[src/rtl/mem_port_arbiter.sv]
// Arbiter sharing one single-port BRAM between instruction fetch and data ports, with tagged read return.
// Optional MEM_ARB_PERF_EN macro adds perf_conflict / perf_starve counters.
module mem_port_arbiter #(
    parameter int ADDR_W     = 14,
    parameter int MEM_LAT    = 1,
    parameter int STARVE_MAX = 3
) (
    input  logic              clk,
    input  logic              rst,
    input  logic              i_req,
    input  logic [31:0]       i_addr,
    output logic              i_gnt,
    output logic              i_rvalid,
    output logic [31:0]       i_rdata,
    input  logic              d_req,
    input  logic [31:0]       d_addr,
    input  logic [31:0]       d_wdata,
    input  logic [3:0]        d_wea,
    output logic              d_gnt,
    output logic              d_rvalid,
    output logic [31:0]       d_rdata,
    output logic              mem_en,
    output logic [ADDR_W-1:0] mem_addr,
    output logic [31:0]       mem_wdata,
    output logic [3:0]        mem_wea,
    input  logic [31:0]       mem_rdata,
    output logic              stall_f
`ifdef MEM_ARB_PERF_EN
    ,
    output logic [31:0]       perf_conflict,
    output logic [15:0]       perf_starve
`endif
);

    localparam logic [3:0] LP_STARVE_MAX = 4'(STARVE_MAX);

    logic [3:0]         r_starve_cnt;
    logic [MEM_LAT-1:0] r_tag_vld;
    logic [MEM_LAT-1:0] r_tag_own_d;
    logic               w_force_i;
    logic               w_push_vld;
    logic               w_unused_addr;

    assign w_force_i = i_req && (r_starve_cnt == LP_STARVE_MAX);

    // NOTE: grants are combinational, so they are gated by rst to keep every output at 0 during reset.
    always_comb begin
        i_gnt     = 1'b0;
        d_gnt     = 1'b0;
        mem_en    = 1'b0;
        mem_addr  = '0;
        mem_wdata = '0;
        mem_wea   = '0;
        if (rst) begin
            if (i_req && (w_force_i || !d_req)) begin
                i_gnt    = 1'b1;
                mem_en   = 1'b1;
                mem_addr = i_addr[ADDR_W+1:2];
            end else if (d_req) begin
                d_gnt    = 1'b1;
                mem_en   = 1'b1;
                mem_addr = d_addr[ADDR_W+1:2];
                mem_wea  = d_wea;
                if (d_wea != 4'b0000) begin
                    mem_wdata = d_wdata;
                end
            end
        end
    end

    assign stall_f    = rst && i_req && !i_gnt;
    assign w_push_vld = i_gnt || (d_gnt && (d_wea == 4'b0000));

    always_ff @(posedge clk or negedge rst) begin
        if (!rst) begin
            r_starve_cnt <= '0;
        end else if (i_req && !i_gnt) begin
            if (r_starve_cnt != LP_STARVE_MAX) begin
                r_starve_cnt <= r_starve_cnt + 4'd1;
            end
        end else begin
            r_starve_cnt <= '0;
        end
    end

    // NOTE: non-blocking assignments let every stage shift from its pre-edge value in one pass.
    always_ff @(posedge clk or negedge rst) begin
        if (!rst) begin
            r_tag_vld   <= '0;
            r_tag_own_d <= '0;
        end else begin
            r_tag_vld[0]   <= w_push_vld;
            r_tag_own_d[0] <= d_gnt;
            for (int k = 1; k < MEM_LAT; k++) begin
                r_tag_vld[k]   <= r_tag_vld[k-1];
                r_tag_own_d[k] <= r_tag_own_d[k-1];
            end
        end
    end

    assign i_rvalid = r_tag_vld[MEM_LAT-1] && !r_tag_own_d[MEM_LAT-1];
    assign d_rvalid = r_tag_vld[MEM_LAT-1] &&  r_tag_own_d[MEM_LAT-1];
    assign i_rdata  = mem_rdata;
    assign d_rdata  = mem_rdata;

    // Byte-offset and high address bits are not used by the word-addressed memory.
    assign w_unused_addr = ^{i_addr[31:ADDR_W+2], i_addr[1:0], d_addr[31:ADDR_W+2], d_addr[1:0]};

`ifdef MEM_ARB_PERF_EN
    always_ff @(posedge clk or negedge rst) begin
        if (!rst) begin
            perf_conflict <= '0;
            perf_starve   <= '0;
        end else begin
            if (i_req && d_req) begin
                perf_conflict <= perf_conflict + 32'd1;
            end
            if (i_gnt && w_force_i && (perf_starve != 16'hFFFF)) begin
                perf_starve <= perf_starve + 16'd1;
            end
        end
    end
`endif

endmodule

[config.mk]
export PLATFORM = asap7
export DESIGN_NAME = mem_port_arbiter
export DESIGN_NICKNAME = d
export VERILOG_FILES = /design/src/rtl/mem_port_arbiter.sv
export SDC_FILE = /design/constraint.sdc
export NUM_CORES = 1
export LEC_CHECK = 0
export ABC_AREA = 1
export BUFFER_PORTS_ARGS = -buffer_cell BUFx2_ASAP7_75t_R
export CORE_AREA = 1 1 8.4 11.5
export CORNER = TC
export CTS_CLUSTER_DIAMETER = 5
export DETAILED_ROUTE_END_ITERATION = 10
export DIE_AREA = 0 0 9.4 12.5
export GPL_ROUTABILITY_DRIVEN = 0
export PLACE_DENSITY = 0.81
export SYNTH_ARGS = -nofsm -noshare
export SYNTH_HDL_FRONTEND = slang
export SYNTH_SLANG_ARGS = --single-unit
[constraint.sdc]
# times in ps, capacitances in fF
create_clock -name clk -period 230 [get_ports clk]
set_input_delay 23 -clock clk [delete_from_list [all_inputs] [get_ports clk]]
set_output_delay 23 -clock clk [all_outputs]
set_load 3 [all_outputs]
# --- Word level (Yosys, flattened, before mapping) ---
# Index checks and enable logic that the tools add are counted.
word_totals:
  reg_bits: 6
  out_inout_bits: 120
  in_bits: 136
op_classes:
  reduce_logical: 15
  add_sub_neg: 1
  n_eq_ne: 3
  muxes: 19
ops:
  columns: ["op", "n"]
  rows:
  - ["2-to-1 mux 32 bit", 4]
  - ["2-to-1 mux 14 bit", 3]
  - ["2-to-1 mux 4 bit", 5]
  - ["logical AND 1 bit", 8]
  - ["2-to-1 mux 1 bit", 7]
  - ["adder 4 x 1 -> 4 bit (second input constant)", 1]
  - ["== test 4 x 2 -> 1 bit (second input constant)", 1]
  - ["zero test 4 bit", 1]
  - ["inequality test 4 x 2 -> 1 bit (second input constant)", 1]
  - ["nonzero test 4 bit", 1]
  - ["zero test 1 bit", 3]
  - ["logical OR 1 bit", 2]
  - ["inequality test 2 x 1 -> 1 bit (second input constant)", 1]

# --- Depth between registers and ports, before layout ---
# Gate-level depths: netlist of run 1.
logic_depth:
  ltp_word: 9
  mapped_depth: 7
  mapped_depth_nobuf: 5

# --- Least setup slack after synthesis of run 1 ---
# Ideal clock, no wire load.
synth_timing:
  path_type: "register -> output"
  startpoint: "register r_starve_cnt[1]"
  endpoint: "output port mem_wdata[0]"
  n_path_buf: 2
  t_required_ps: 207.0
  t_arrival_ps: 204.1
  setup_slack_ps: 2.9
  stages_incl_launch_ff: 6
  path_cell_list: "DFFASRHQNx1 > NOR2x2 > NAND3x2 > BUFx12f > BUFx12f > AND3x2"
synth_between:
  elab_chain_cells: 6
synth_rtl:
  columns: ["element", "line", "source"]
  rows:
  - ["from (decl)", "37", "logic [3:0] r_starve_cnt;"]
  - ["from (signal assigned)", "79", "r_starve_cnt <= r_starve_cnt + 4'd1;"]
  - ["== test 4 x 2 -> 1 bit", "44", "assign w_force_i = i_req && (r_starve_cnt == LP_STARVE_MAX);"]
  - ["logical AND 1 bit", "44", null]
  - ["logical OR 1 bit", "55", "if (i_req && (w_force_i || !d_req)) begin"]
  - ["logical AND 1 bit", "55", null]
  - ["2-to-1 mux 32 bit", "55", null]
  - ["2-to-1 mux 32 bit", "54", "if (rst) begin"]
  - ["to (decl)", "24", "output logic [31:0] mem_wdata,"]
# No other way between the ends.

# --- Worst setup path in the final report of run 1 ---
layout_timing:
  startpoint: "register r_starve_cnt[1]"
  endpoint: "output port mem_addr[5]"
layout_between:
  elab_chain_cells: 6
layout_rtl:
  columns: ["element", "line", "source"]
  rows:
  - ["== test 4 x 2 -> 1 bit", "44", null]
  - ["logical AND 1 bit", "44", null]
  - ["logical OR 1 bit", "55", null]
  - ["logical AND 1 bit", "55", null]
  - ["2-to-1 mux 14 bit", "55", null]
  - ["2-to-1 mux 14 bit", "54", null]
  - ["to (decl)", "23", "output logic [ADDR_W-1:0] mem_addr,"]
# No other way between the ends.

==> flow_results.org, run 1 <==
** Logic synthesis
- For this run, the number of Yosys warnings is 1.
- Synth Instances :: 244
- Cell with the most instances after synthesis :: BUFx2_ASAP7_75t_R
- Post-synthesis async set-or-reset flop share :: 100%
- Share of Yosys cell area claimed by the top area cell type :: 20.8%
- In the synthesized netlist, the cells that appear most often are BUFx2_ASAP7_75t_R, OA21x2_ASAP7_75t_R, NAND3x1_ASAP7_75t_R.
- The synthesized netlist occupies a cell area of 25.5 µm².
- After synthesis, the netlist uses 22 different library cells.
- For this run, the leading register cell type out of synthesis is DFFASRHQNx1_ASAP7_75t_R.
- Each instance of the synthesized netlist takes up on average 0.105 µm².
- Most area-consuming cells after synthesis :: BUFx2_ASAP7_75t_R, NAND3x1_ASAP7_75t_R, OA21x2_ASAP7_75t_R, DFFASRHQNx1_ASAP7_75t_R, AND3x2_ASAP7_75t_R
- The synthesized design spends more area on one cell type than any other, namely BUFx2_ASAP7_75t_R.
- Part of the Yosys area used for sequential elements :: 8.91%
- Number of register bits inferred by synthesis :: 6

** Die
- Height of the chip :: 12.5 µm
- The region available for standard cell placement spans 75.3 µm².
- The initial utilization of the core area, before any placement, comes to 33.9%.
- The floorplan has 38 rows.
- In this run the count of I/O pins placed on the die edge is 256.
- The die covers 118 µm².
- In this run the horizontal extent of the chip is 9.40 µm.

** Global routing
- Via count of the first global-routing pass :: 2336
- Summed over all layers, the global routing overflow is 0.
- Entering global routing, the biggest net connects 34 pins.
- Global routing used 2.32% of the available M4 tracks.
- Global Route M3 Usage :: 14.4%
- All-Layer GR Usage :: 6.51%
- Global-route wire length before repair :: 999 µm
- M2 layer usage reported by global route :: 10.5%
- Grt peak-use layer :: M3

** Final layout
- Number of nets in the final layout :: 446
- Area growth from synthesis to layout :: 34.5%
- For this run, the number of standard cells in the final layout without fillers is 384.
- Filler cells :: 393
- Fraction of the core area covered by cells at the end of the flow :: 45.6%
- 0 antenna diodes ended up in the layout.
- In the final layout, the share of cells above drive strength 1 is 68.2%.

** Clocking
- The cell sitting at the root of the clock tree is a BUFx2_ASAP7_75t_R.
- Counting along the longest clock path gives a buffer depth of 2.
- The number of hold buffers added after CTS was 0.
- The clock reaches the later pin of the worst-skew pair after 35 ps.
- Clock transition at the registers of the reported paths :: 12 ps
- Clock net sink count :: 6
- Number of clock buffers inserted by TritonCTS :: 3
- Deepest level of the CTS H-tree :: 1
- TritonCTS built the clock tree.

** Detailed routing
- Total vias in the final route :: 2188
- After detailed routing, the average wire length per cell comes to 1.71 µm.
- Antenna-violating nets left :: 0
- Number of vias per cell :: 5.70
- For this block, the routed nets add up to 655 µm of wire.
- DRT iter0 DRCs :: 20
- Iteration count of the initial detailed-routing pass :: 2
- For this run, design rule violations remaining after detail routing come to 0.

** STA
- After routing, the total negative slack on setup checks comes to -1714 ps.
- Hold slack :: 0.606 ps
- Maximum achievable frequency :: 3740 MHz
- Setup repair after global routing could not meet its margin everywhere.
- Post-route clock skew :: 1.52 ps
- Final number of hold-violating endpoints :: 0
- Max-slew headroom :: 67.3%
- Final worst path period need :: 267 ps
- Setup violations remaining at the end of the flow were counted as 53.
- Number of max-slew violations in the final report :: 0
- Least-Margin Pin Slew :: 105 ps
- Tcrit/Tclk final :: 116%
- Fin worst setup slack :: -37.2 ps

** Placement
- In this run, placement finished with an instance count of 376.
- Number of port buffers :: 123
- HPWL after detailed placement :: 531 µm

** Worst setup path
- The number of cells on the worst reg-to-reg path is 6.
- For this design, the slowest cell found on the critical path is DFFASRHQNx1_ASAP7_75t_R.
- Kind of capture point of the worst setup path :: primary output
- Number of buffer and inverter instances along the worst setup path :: 2
- Crit path largest cell delay :: 69 ps
- CP required :: 207 ps
- Levels on crit path :: 6
- Arrival time at the worst endpoint :: 244 ps
- Cell repeated most along the worst path :: BUFx3_ASAP7_75t_R
- Walking the worst path, the cells encountered are NOR2x2, NAND3x2, BUFx3, NAND3x1, NAND2x1, BUFx3.
- Largest fanout on the critical path :: 7
- Classification of the worst setup path :: reg2out
- STA classifies the critical path startpoint as a register.
- Critical path's top delay family :: simple AND/OR/NAND/NOR gates

** Worst hold path
- Kind of path behind the tightest hold check :: in2async

** Pwr
- Across the VDD grid, the largest voltage drop is 946 µV.
- Final total power :: 0.000173 W
- Leakage Power :: 34.8 nW
- P per Cell Area :: 5030 nW/µm²

** Flow run
- The tool flagged a number of max-cap violations equal to 0.

** Outcome
- The flow ran to the end, but the final reports show violations.
- The checks that failed: negative setup slack.
-- kinds of logic after synthesis --
| family | share of synthesized area [%] |
|---|---|
| AO/OA/AOI/OAI | 16.1 |
| XOR/XNOR | 0.628 |
| buffers and inverters | 29.6 |
| flip-flops | 8.91 |
| other | 0.171 |
| AND/OR/NAND/NOR | 44.5 |
-- path summary, 6_finish.rpt --
kind	from	endpoint	slack, ps
max	r_starve_cnt[1]$_DFFE_PN0P_	mem_addr[5]	-37
min	rst	r_tag_own_d$_DFF_PN0_	0.6
max reg2reg	r_starve_cnt[1]$_DFFE_PN0P_	r_tag_own_d$_DFF_PN0_	20
min reg2reg	r_starve_cnt[0]$_DFFE_PN0P_	r_starve_cnt[1]$_DFFE_PN0P_	98
max in group asynchronous	rst	r_starve_cnt[3]$_DFFE_PN0P_	211
min in group clk	i_req	r_starve_cnt[2]$_DFFE_PN0P_	21
-- registers in the layout, indices dropped and copies added, names as in the netlist --
name	count
r_tag_own_d	1
r_tag_vld	1
r_starve_cnt	4
-- cells in the final DEF, fill, tap and decap left out, types with 2 or more instances in the layout --
cell,count
BUFx2_ASAP7_75t_R,74
DFFASRHQNx1_ASAP7_75t_R,6
OAI21x1_ASAP7_75t_R,2
AND3x1_ASAP7_75t_R,10
BUFx3_ASAP7_75t_R,38
NAND2x1_ASAP7_75t_R,19
AO21x1_ASAP7_75t_R,3
INVx1_ASAP7_75t_R,11
AND2x2_ASAP7_75t_R,5
OA21x2_ASAP7_75t_R,33
BUFx6f_ASAP7_75t_R,31
TIEHIx1_ASAP7_75t_R,6
AND3x2_ASAP7_75t_R,22
NAND2x2_ASAP7_75t_R,2
NAND3x1_ASAP7_75t_R,28
NOR2x1_ASAP7_75t_R,11
-- where the power goes --
group	internal [W]	switching (W)	total, W	leakage, nW
clock network	0.0000132	0.0000101	0.0000233	0.205
logic	0.0000670	0.0000598	0.000127	33.7
registers	0.0000212	0.00000153	0.0000228	0.910
total	0.000101	0.0000715	0.000173	34.8
-- layer usage --
layer	wire length (µm)	share of wire [%]
M6	2	0.31
M4	69	11
M5	86	13
M3	318	49
M2	179	27
M7	0	0
-- layout make-up --
class / instances / area [µm²] / area share [%]
Multi-Input combinational cell: 141 / 15.8 / 46.1
Timing Repair Buffer: 140 / 13.0 / 37.9
Sequential cell: 6 / 2.27 / 6.62
Tap cell: 76 / 2.22 / 6.45
Inverter: 12 / 0.539 / 1.57
Tie cell: 6 / 0.262 / 0.764
Clock buffer: 3 / 0.219 / 0.637
-- timing repair --
action / 4_1_cts / 5_1_grt
setup buffers: 3 / 1
gates resized for setup: 83 / 0
gates cloned: 1 / 0
endpoints found under the setup margin: 53 / 53
pin swaps: 9 / 2
-- metrics by stage --
stage	cell area, µm²	setup slack, ps
after floorplan	25.7	2.87
after global placement	31.3	-0.545
after detailed placement	31.3	-3.68
after CTS	34.3	-39.5
after global routing	34.4	-45.9
final	34.4	-37.2
Power figures use the tool's default switching activity.
==> run 2: changes to the inputs <==
CORE_AREA = 1 1 8.1 11   (was 1 1 8.4 11.5)
DIE_AREA = 0 0 9.1 12   (was 0 0 9.4 12.5)
PLACE_DENSITY = 0.87   (was 0.81)
clock period = 310 ps   (was 230 ps; I/O delays follow)
==> run 2 against run 1 <==
Net effect:
- the flow now finishes without violations
- clock power is 26% lower
- worst hold slack better by 7.7 ps
- clock skew is 0.083 ps lower
- sequential power is 26% lower
- cell count is 2.3% lower
- non-clock buffer count is 5 lower
- register-to-register slack better by 67 ps
- critical path type unchanged
- largest cell class unchanged
- largest power group unchanged
==> flow_results.org, run 2 (synthesis results as in run 1) <==
** Outcome
- Status :: finished, final reports clean

** Final layout
- Final cell count without fillers :: 375
- Across the whole layout, storage elements account for 2.27 µm².
- Area growth from synthesis to layout :: 22.8%
- Counting flops per register, the top entry is r_starve_cnt.
- Fraction of final layout cells with drive strength greater than 1 :: 67.0%
- The filler cells instantiated in the layout total 362.
- Leaving out fill and tap cells, the most frequent cell in the layout is BUFx2_ASAP7_75t_R.
- Area of the multi-input gates :: 15.7 µm²
- The library cells used most frequently in the layout, excluding fill and tap cells, are BUFx2_ASAP7_75t_R, OA21x2_ASAP7_75t_R, NAND3x1_ASAP7_75t_R.
- Number of diodes :: 0
- The register with the most flip-flops in the layout has 4 of them.
- The final layout contains 441 nets.
- The largest registers in the layout are r_starve_cnt: 4 flops, r_tag_own_d: 1 flops, r_tag_vld: 1 flops.

** Die
- Core area :: 68.8 µm²
- Horizontal die dimension :: 9.10 µm
- The initial utilization of the core area, before any placement, comes to 37.1%.
- The floorplan has 36 rows.
- Die outline area :: 109 µm²
- Top-Level Pins :: 256
- Height of the chip :: 12 µm

** Worst setup path
- In this design, the largest share of critical-path delay is due to buffers and inverters.
- Largest fanout on the critical path :: 25
- Number of cells on the worst reg-to-reg path :: 5
- In this run the critical register-to-register path is launched from r_starve_cnt[1]$_DFFE_PN0P_.
- The worst setup path is launched from a register.
- Arrival time at the worst endpoint :: 266 ps
- Kind of capture point of the worst setup path :: primary output
- Levels on crit path :: 6
- Together, buffers and inverters on the worst path number 3.
- The slowest stage of the critical path is the DFFASRHQNx1_ASAP7_75t_R cell.
- Walking the worst path, the cells encountered are NOR2x2, NAND3x2, BUFx5, NAND2x2, INVx1, BUFx2.
- In this run the critical register-to-register path is captured at r_tag_own_d$_DFF_PN0_.
- On the worst path, the slowest cell contributes a delay of 72 ps.
- Setup slack on the worst flop-to-flop path :: 87 ps
- By startpoint and endpoint, the worst setup path is classified as reg2out.
- CP required :: 279 ps

** Pwr
- The worst-case IR drop observed on VDD is 628 µV.
- The clock network accounts for 14.7% of the total power.
- Relative contribution of sequential cells to total power :: 14.4%
- Internal power comes to 0.0000667 W.
- Switch Pwr :: 0.0000512 W
- For this design the static power due to leakage is 26.8 nW.
- In this run switching power makes up 43.4% of total power.
- P per Cell Area :: 3760 nW/µm²
- Per report_power, the combinational group accounts for 70.9% of the total.

** Detailed routing
- Count of unresolved DRC violations after routing :: 0
- DRT iter0 DRCs :: 77
- Summing over every cut layer, the via total after detailed routing is 2201.
- After detailed routing, the total wire length is 613 µm.
- The first detailed-routing pass took 3 iterations.
- Number of vias per cell :: 5.87
- Once detail routing completed, the nets flagged for antenna violations numbered 0.
- DR WL/cell :: 1.63 µm

** Clocking
- Clock net sink count :: 6
- TritonCTS created 3 clock buffers.
- CTS built an H-tree with a depth of 1.
- CTS tree :: built
- Master cell of the clock root buffer :: BUFx2_ASAP7_75t_R
- The clock passes through at most 2 buffers.
- For the worst-skew pair, the clock arrives at the later sink with an insertion delay of 35 ps.
- Clock-pin slew was measured on the worst setup and hold paths at 12 ps.

** Global routing
- Summed over all layers, the global routing overflow is 0.
- Global routing consumed, over all layers together, 6.58% of the routing resources.
- M2 layer usage reported by global route :: 11.0%
- M3 is the most crowded layer.
- Entering global routing, the biggest net connects 34 pins.
- Global routing used 3.24% of the available M4 tracks.
- Global Route M3 Usage :: 13.2%
- The via count of the first global-routing pass came to 2183.
- Global-route wire length before repair :: 940 µm

** Flow run
- Max capacitance violation total :: 0

** STA
- Setup repair after global routing left no endpoint under its margin.
- At the pin with the least slew margin, the transition time is 104 ps.
- Maximum achievable frequency :: 3370 MHz
- Tcrit/Tclk final :: 95.7%
- For the final database, setup skew stands at 1.43 ps.
- Counting I/O delays and the setup requirement, the final critical path takes 297 ps.
- In this run the tightest slew margin relative to its limit is 67.4%.
- Setup TNS :: 0 ps
- Final number of hold-violating endpoints :: 0
- Number of max-slew violations in the final report :: 0
- Final setup violation count :: 0

** Worst hold path
- Kind of path behind the tightest hold check :: in2async

** Placement
- HPWL after detailed placement :: 505 µm
- Once placement completed, the tool counted placed cells totaling 368.
- Number of port buffers :: 123
[run 2: metal layers]
metal / part of all wire, % / up-vias / wire length [µm]
M7: 0 / - / 0
M6: 0 / 0 / 0
M5: 12 / 9 / 76
M4: 13 / 143 / 82
M3: 47 / 163 / 286
M2: 27 / 1038 / 166
M1: - / 848 / -
[run 2: worst register-to-register path, stage by stage, from the launching register on]
cell	delay, ps
DFFASRHQNx1_ASAP7_75t_R	72
NOR2x2_ASAP7_75t_R	26
NAND3x2_ASAP7_75t_R	26
BUFx5_ASAP7_75t_R	38
NAND2x2_ASAP7_75t_R	24
INVx1_ASAP7_75t_R	18
[run 2: repair_timing]
item / in CTS / in global routing
hold buffers: 1 / 0
resized for setup: 2 / 1
setup endpoints to repair: 5 / 5
endpoints found under the hold margin: 6 / 0
setup buffers: 0 / 3
pin swaps: 0 / 1
[run 2: power by group through the flow]
stage | registers, W | clock network, W | logic (W)
floorplan | 0.0000171 | 0 | 0.0000812
global placement | 0.0000172 | 0 | 0.0000821
detailed placement | 0.0000172 | 0 | 0.0000831
CTS | 0.0000169 | 0.0000176 | 0.0000838
global route | 0.0000170 | 0.0000186 | 0.0000874
finish | 0.0000169 | 0.0000173 | 0.0000836
[run 2: worst max-delay path by stage]
stage / from / to / slack, ps
after detailed placement: r_starve_cnt[1]$_DFFE_PN0P_ / d_gnt / 22
after floorplan: r_starve_cnt[1]$_DFFE_PN0P_ / mem_wdata[0] / 75
after global routing: r_starve_cnt[1]$_DFFE_PN0P_ / d_gnt / 0.1
after CTS: r_starve_cnt[1]$_DFFE_PN0P_ / d_gnt / 2
after global placement: r_starve_cnt[1]$_DFFE_PN0P_ / d_gnt / 29
final: r_starve_cnt[1]$_DFFE_PN0P_ / d_gnt / 13
[run 2: cell type report]
cell class	count	area share [%]
Multi-Input combinational cell	141	50.1
Timing Repair Buffer	135	32.7
Sequential cell	6	7.26
Tap cell	72	6.70
Inverter	12	1.67
Tie cell	6	0.837
Clock buffer	3	0.698
[run 2: per-stage QoR]
step / power, W / cell area, µm² / hold slack, ps / utilization (%) / worst slack [ps]
2_1_floorplan: 0.0000983 / 25.7 / 9.84 / - / 74.9
3_3_place_gp: 0.0000993 / 30.7 / 30.7 / 44.7 / 28.7
3_5_place_dp: 0.000100 / 30.7 / 31.3 / 44.7 / 21.6
4_1_cts: 0.000118 / 31.1 / 8.31 / 45.2 / 2.36
5_1_grt: 0.000123 / 31.3 / 7.67 / 45.6 / 0.145
6_report: 0.000118 / 31.3 / 8.30 / 45.6 / 13.5
==> run 3: changes to the inputs <==
ABC_AREA = default   (was 1)
CORE_AREA = 1 1 7.4 10.1   (was 1 1 8.1 11)
DIE_AREA = 0 0 8.4 11.1   (was 0 0 9.1 12)
PLACE_DENSITY = 0.86   (was 0.87)
==> run 3 against run 2 <==
Net effect:
- flip-flop and latch count stayed put
- via count is 22% lower
- synthesized area is 37% lower
- global-route usage is 0.12 points higher
- sequential share of layout area is 2.8 points higher
- combinational power is 29% lower
==> flow_results.org, run 3 <==
** STA
- Setup violations remaining at the end of the flow were counted as 0.
- Setup repair after global routing left no endpoint under its margin.
- Least-Margin Pin Slew :: 88.7 ps
- Final worst path period need :: 299 ps
- Post-route clock skew :: 1.38 ps
- The final hold violation count came to 0.
- The total count of max-transition violations in the final report is 0.
- In the finished design, the share of the clock period the worst path needs comes to 96.6%.
- Measured against its own limit, the worst slew margin works out to 72.3%.
- Maximum achievable frequency :: 3340 MHz
- Setup TNS :: 0 ps

** Worst setup path
- The worst setup path is launched from a register.
- Together, buffers and inverters on the worst path number 2.
- Largest fanout on the critical path :: 25
- CP required :: 279 ps
- Classification of the worst setup path :: reg2out
- The largest single stage delay on the critical path is 63 ps.
- At the worst endpoint, the arrival time is 268 ps.
- Grouping stages by cell kind, the critical path spends the most delay in compound AO/OA/AOI/OAI gates.
- Slowest stage cell on the critical path :: DFFASRHQNx1_ASAP7_75t_R
- The worst setup path is captured at a primary output.
- Ordered list of cells on the worst path :: OR2x6, OA31x2, BUFx3, AO32x1, BUFx2

** Clocking
- Clock latency reported for the late side of the worst-skew pair :: 36 ps
- TritonCTS created 3 clock buffers.
- CTS tree :: built
- In this run the clock root is driven by a BUFx2_ASAP7_75t_R.
- Max clock buf depth :: 2
- In this run the number of H-tree levels came out at 1.
- After clock tree synthesis, the clock-pin slew on the worst setup and hold paths is 12 ps.
- CTS saw 6 sinks.

** Final layout
- Fraction of final layout cells with drive strength greater than 1 :: 68.4%
- The register with the most flip-flops in the layout has 4 of them.
- Number of diodes :: 0
- Commonest cells after routing, fill and taps aside :: BUFx2_ASAP7_75t_R, AND3x1_ASAP7_75t_R, AO32x1_ASAP7_75t_R
- Ranked by flip-flop count, first place goes to r_starve_cnt.
- Number of nets in the final layout :: 369
- The library cell used most frequently in the layout, excluding fill and tap cells, is BUFx2_ASAP7_75t_R.
- Area growth from synthesis to layout :: 40.9%
- The largest registers in the layout are r_starve_cnt: 4 flops, r_tag_own_d: 1 flops, r_tag_vld: 1 flops.

** Logic synthesis
- Total number of yosys warnings :: 1
- Total standard cell area after synthesis :: 16.0 µm²
- Cell with the most instances after synthesis :: BUFx2_ASAP7_75t_R
- Mean instance size in the synthesized netlist :: 0.0981 µm²
- In this run, synthesis produced a sequential element count of 6.
- Cell taking the most area after synthesis :: BUFx2_ASAP7_75t_R
- After technology mapping, the gate count stands at 163.
- Number of different library cells in the post-synthesis netlist :: 21
- Among all flip-flop cells after synthesis, the most frequent one is DFFASRHQNx1_ASAP7_75t_R.
- Counting instances in the post-synthesis netlist gives the leading cell types as BUFx2_ASAP7_75t_R, AND3x1_ASAP7_75t_R, AO32x1_ASAP7_75t_R.
- In the synthesized netlist the async set-or-reset flop fraction comes to 100%.
- Part of the Yosys area used for sequential elements :: 14.2%
- Share of Yosys cell area claimed by the top area cell type :: 31.4%
- Most area-consuming cells after synthesis :: BUFx2_ASAP7_75t_R, AND3x1_ASAP7_75t_R, DFFASRHQNx1_ASAP7_75t_R, AO32x1_ASAP7_75t_R, BUFx6f_ASAP7_75t_R

** Global routing
- In the global route stage, M3 resource usage came out at 11.9%.
- Global Route M4 Usage :: 6.96%
- The first global-routing pass estimated 794 µm of wire.
- Maximum number of pins on one net before global-route repair :: 28
- Via count of the first global-routing pass :: 1763
- Grt peak-use layer :: M3
- Global routing consumed, over all layers together, 6.70% of the routing resources.
- M2 layer usage reported by global route :: 9.57%
- Gr ovfl total :: 0

** Die
- Core Rows :: 33
- From left edge to right edge, the die measures 8.40 µm.
- The die covers 93.2 µm².
- During I/O placement, the number of pins put on the boundary was 256.
- Effective utilization at floorplan :: 28.2%
- Height of the chip :: 11.1 µm
- Core area :: 56.8 µm²

** Detailed routing
- After the first detailed-routing iteration, the DRC count stood at 19.
- DR WL/cell :: 1.84 µm
- For this block, the via count after detailed routing is 1725.
- Once detail routing completed, the nets flagged for antenna violations numbered 0.
- Number of vias per cell :: 5.81
- WL final :: 547 µm
- In the routed design, unresolved DRC markers number 0.
- Iteration count of the initial detailed-routing pass :: 4

** Pwr
- Switching power share of the total :: 40.1%
- Clock Power Share :: 18.9%
- Power comes to 0.0000930 W.
- Across the VDD grid, the largest voltage drop is 668 µV.
- Leakage Power :: 20.3 nW
- Gate power share :: 63.4%
- P_int :: 0.0000557 W
- P per Cell Area :: 4130 nW/µm²
- Summed over all nets, the switching power comes to 0.0000373 W.
- Relative contribution of sequential cells to total power :: 17.7%

** Placement
- HPWL after detailed placement :: 470 µm
- In this run the tool buffered the top-level ports with 123 buffer cells.

** Outcome
- Status :: finished, final reports clean

** Worst hold path
- The tightest min-delay check is of the in2async type.

** Flow run
- Max capacitance violation total :: 0
==> run 3: cells by family after synthesis <==
logic type      after synthesis  synth area share, %
other cells                   1                0.273
simple gates                 55                 31.6
buf+inv                      79                 37.4
flops                         6                 14.2
compound gates               22                 16.5
==> run 3: metal layers <==
| layer | up-vias | routed length [µm] |
|---|---|---|
| M2 | 772 | 139 |
| M1 | 634 | - |
| M5 | 10 | 69 |
| M7 | - | 0 |
| M6 | 0 | 1 |
| M3 | 176 | 202 |
| M4 | 133 | 134 |
==> run 3: final cells by class <==
class                   instances  area [µm²]
multi-input cells              77        7.70
repair buffers                134        9.94
flip-flops and latches          6        2.27
tie cells                       6       0.262
inverters                       5       0.219
fillers                       303        34.2
clock buffers                   3       0.219
well taps                      66        1.92
==> run 3: worst paths after layout <==
kind | end | start | slack [ps] | depth (start not counted)
worst min-delay path | r_starve_cnt[1]$_DFFE_PN0P_ | rst | 9 | 2
worst max-delay path | mem_addr[10] | r_starve_cnt[1]$_DFFE_PN0P_ | 11 | 5
max in group asynchronous | r_tag_vld$_DFF_PN0_ | rst | 289 | 2
worst min register to register | r_starve_cnt[1]$_DFFE_PN0P_ | r_starve_cnt[0]$_DFFE_PN0P_ | 89 | 3
min in group clk | r_tag_vld$_DFF_PN0_ | i_req | 26 | 2
worst max register to register | r_tag_vld$_DFF_PN0_ | r_starve_cnt[1]$_DFFE_PN0P_ | 112 | 3
==> run 3: power groups by stage <==
stage / registers, W / logic [W] / clock network, W
finish: 0.0000165 / 0.0000590 / 0.0000176
global route: 0.0000165 / 0.0000615 / 0.0000187
CTS: 0.0000165 / 0.0000591 / 0.0000175
detailed placement: 0.0000173 / 0.0000573 / 0
global placement: 0.0000173 / 0.0000568 / 0
floorplan: 0.0000172 / 0.0000574 / 0
==> run 3: through the flow <==
step | cell area [µm²] | hold slack, ps | cells | worst slack [ps] | utilization, %
after floorplan | 16.2 | 9.84 | 168 | 59.4 | -
after detailed placement | 21.7 | 32.1 | 287 | 23.9 | 38.2
after global routing | 22.5 | 9.28 | 297 | 2.60 | 39.7
after global placement | 21.7 | 31.3 | 287 | 27.1 | 38.2
after CTS | 22.3 | 9.25 | 295 | 4.21 | 39.3
final | 22.5 | 9.34 | 297 | 10.5 | 39.7
==> run 3: timing repair <==
item,CTS,global route
gates resized for setup,0,1
setup endpoints to repair,50,27
setup buffers,4,2
hold buffers,1,0
cloned,0,0
pin swaps,0,1
hold endpoints to repair,6,0
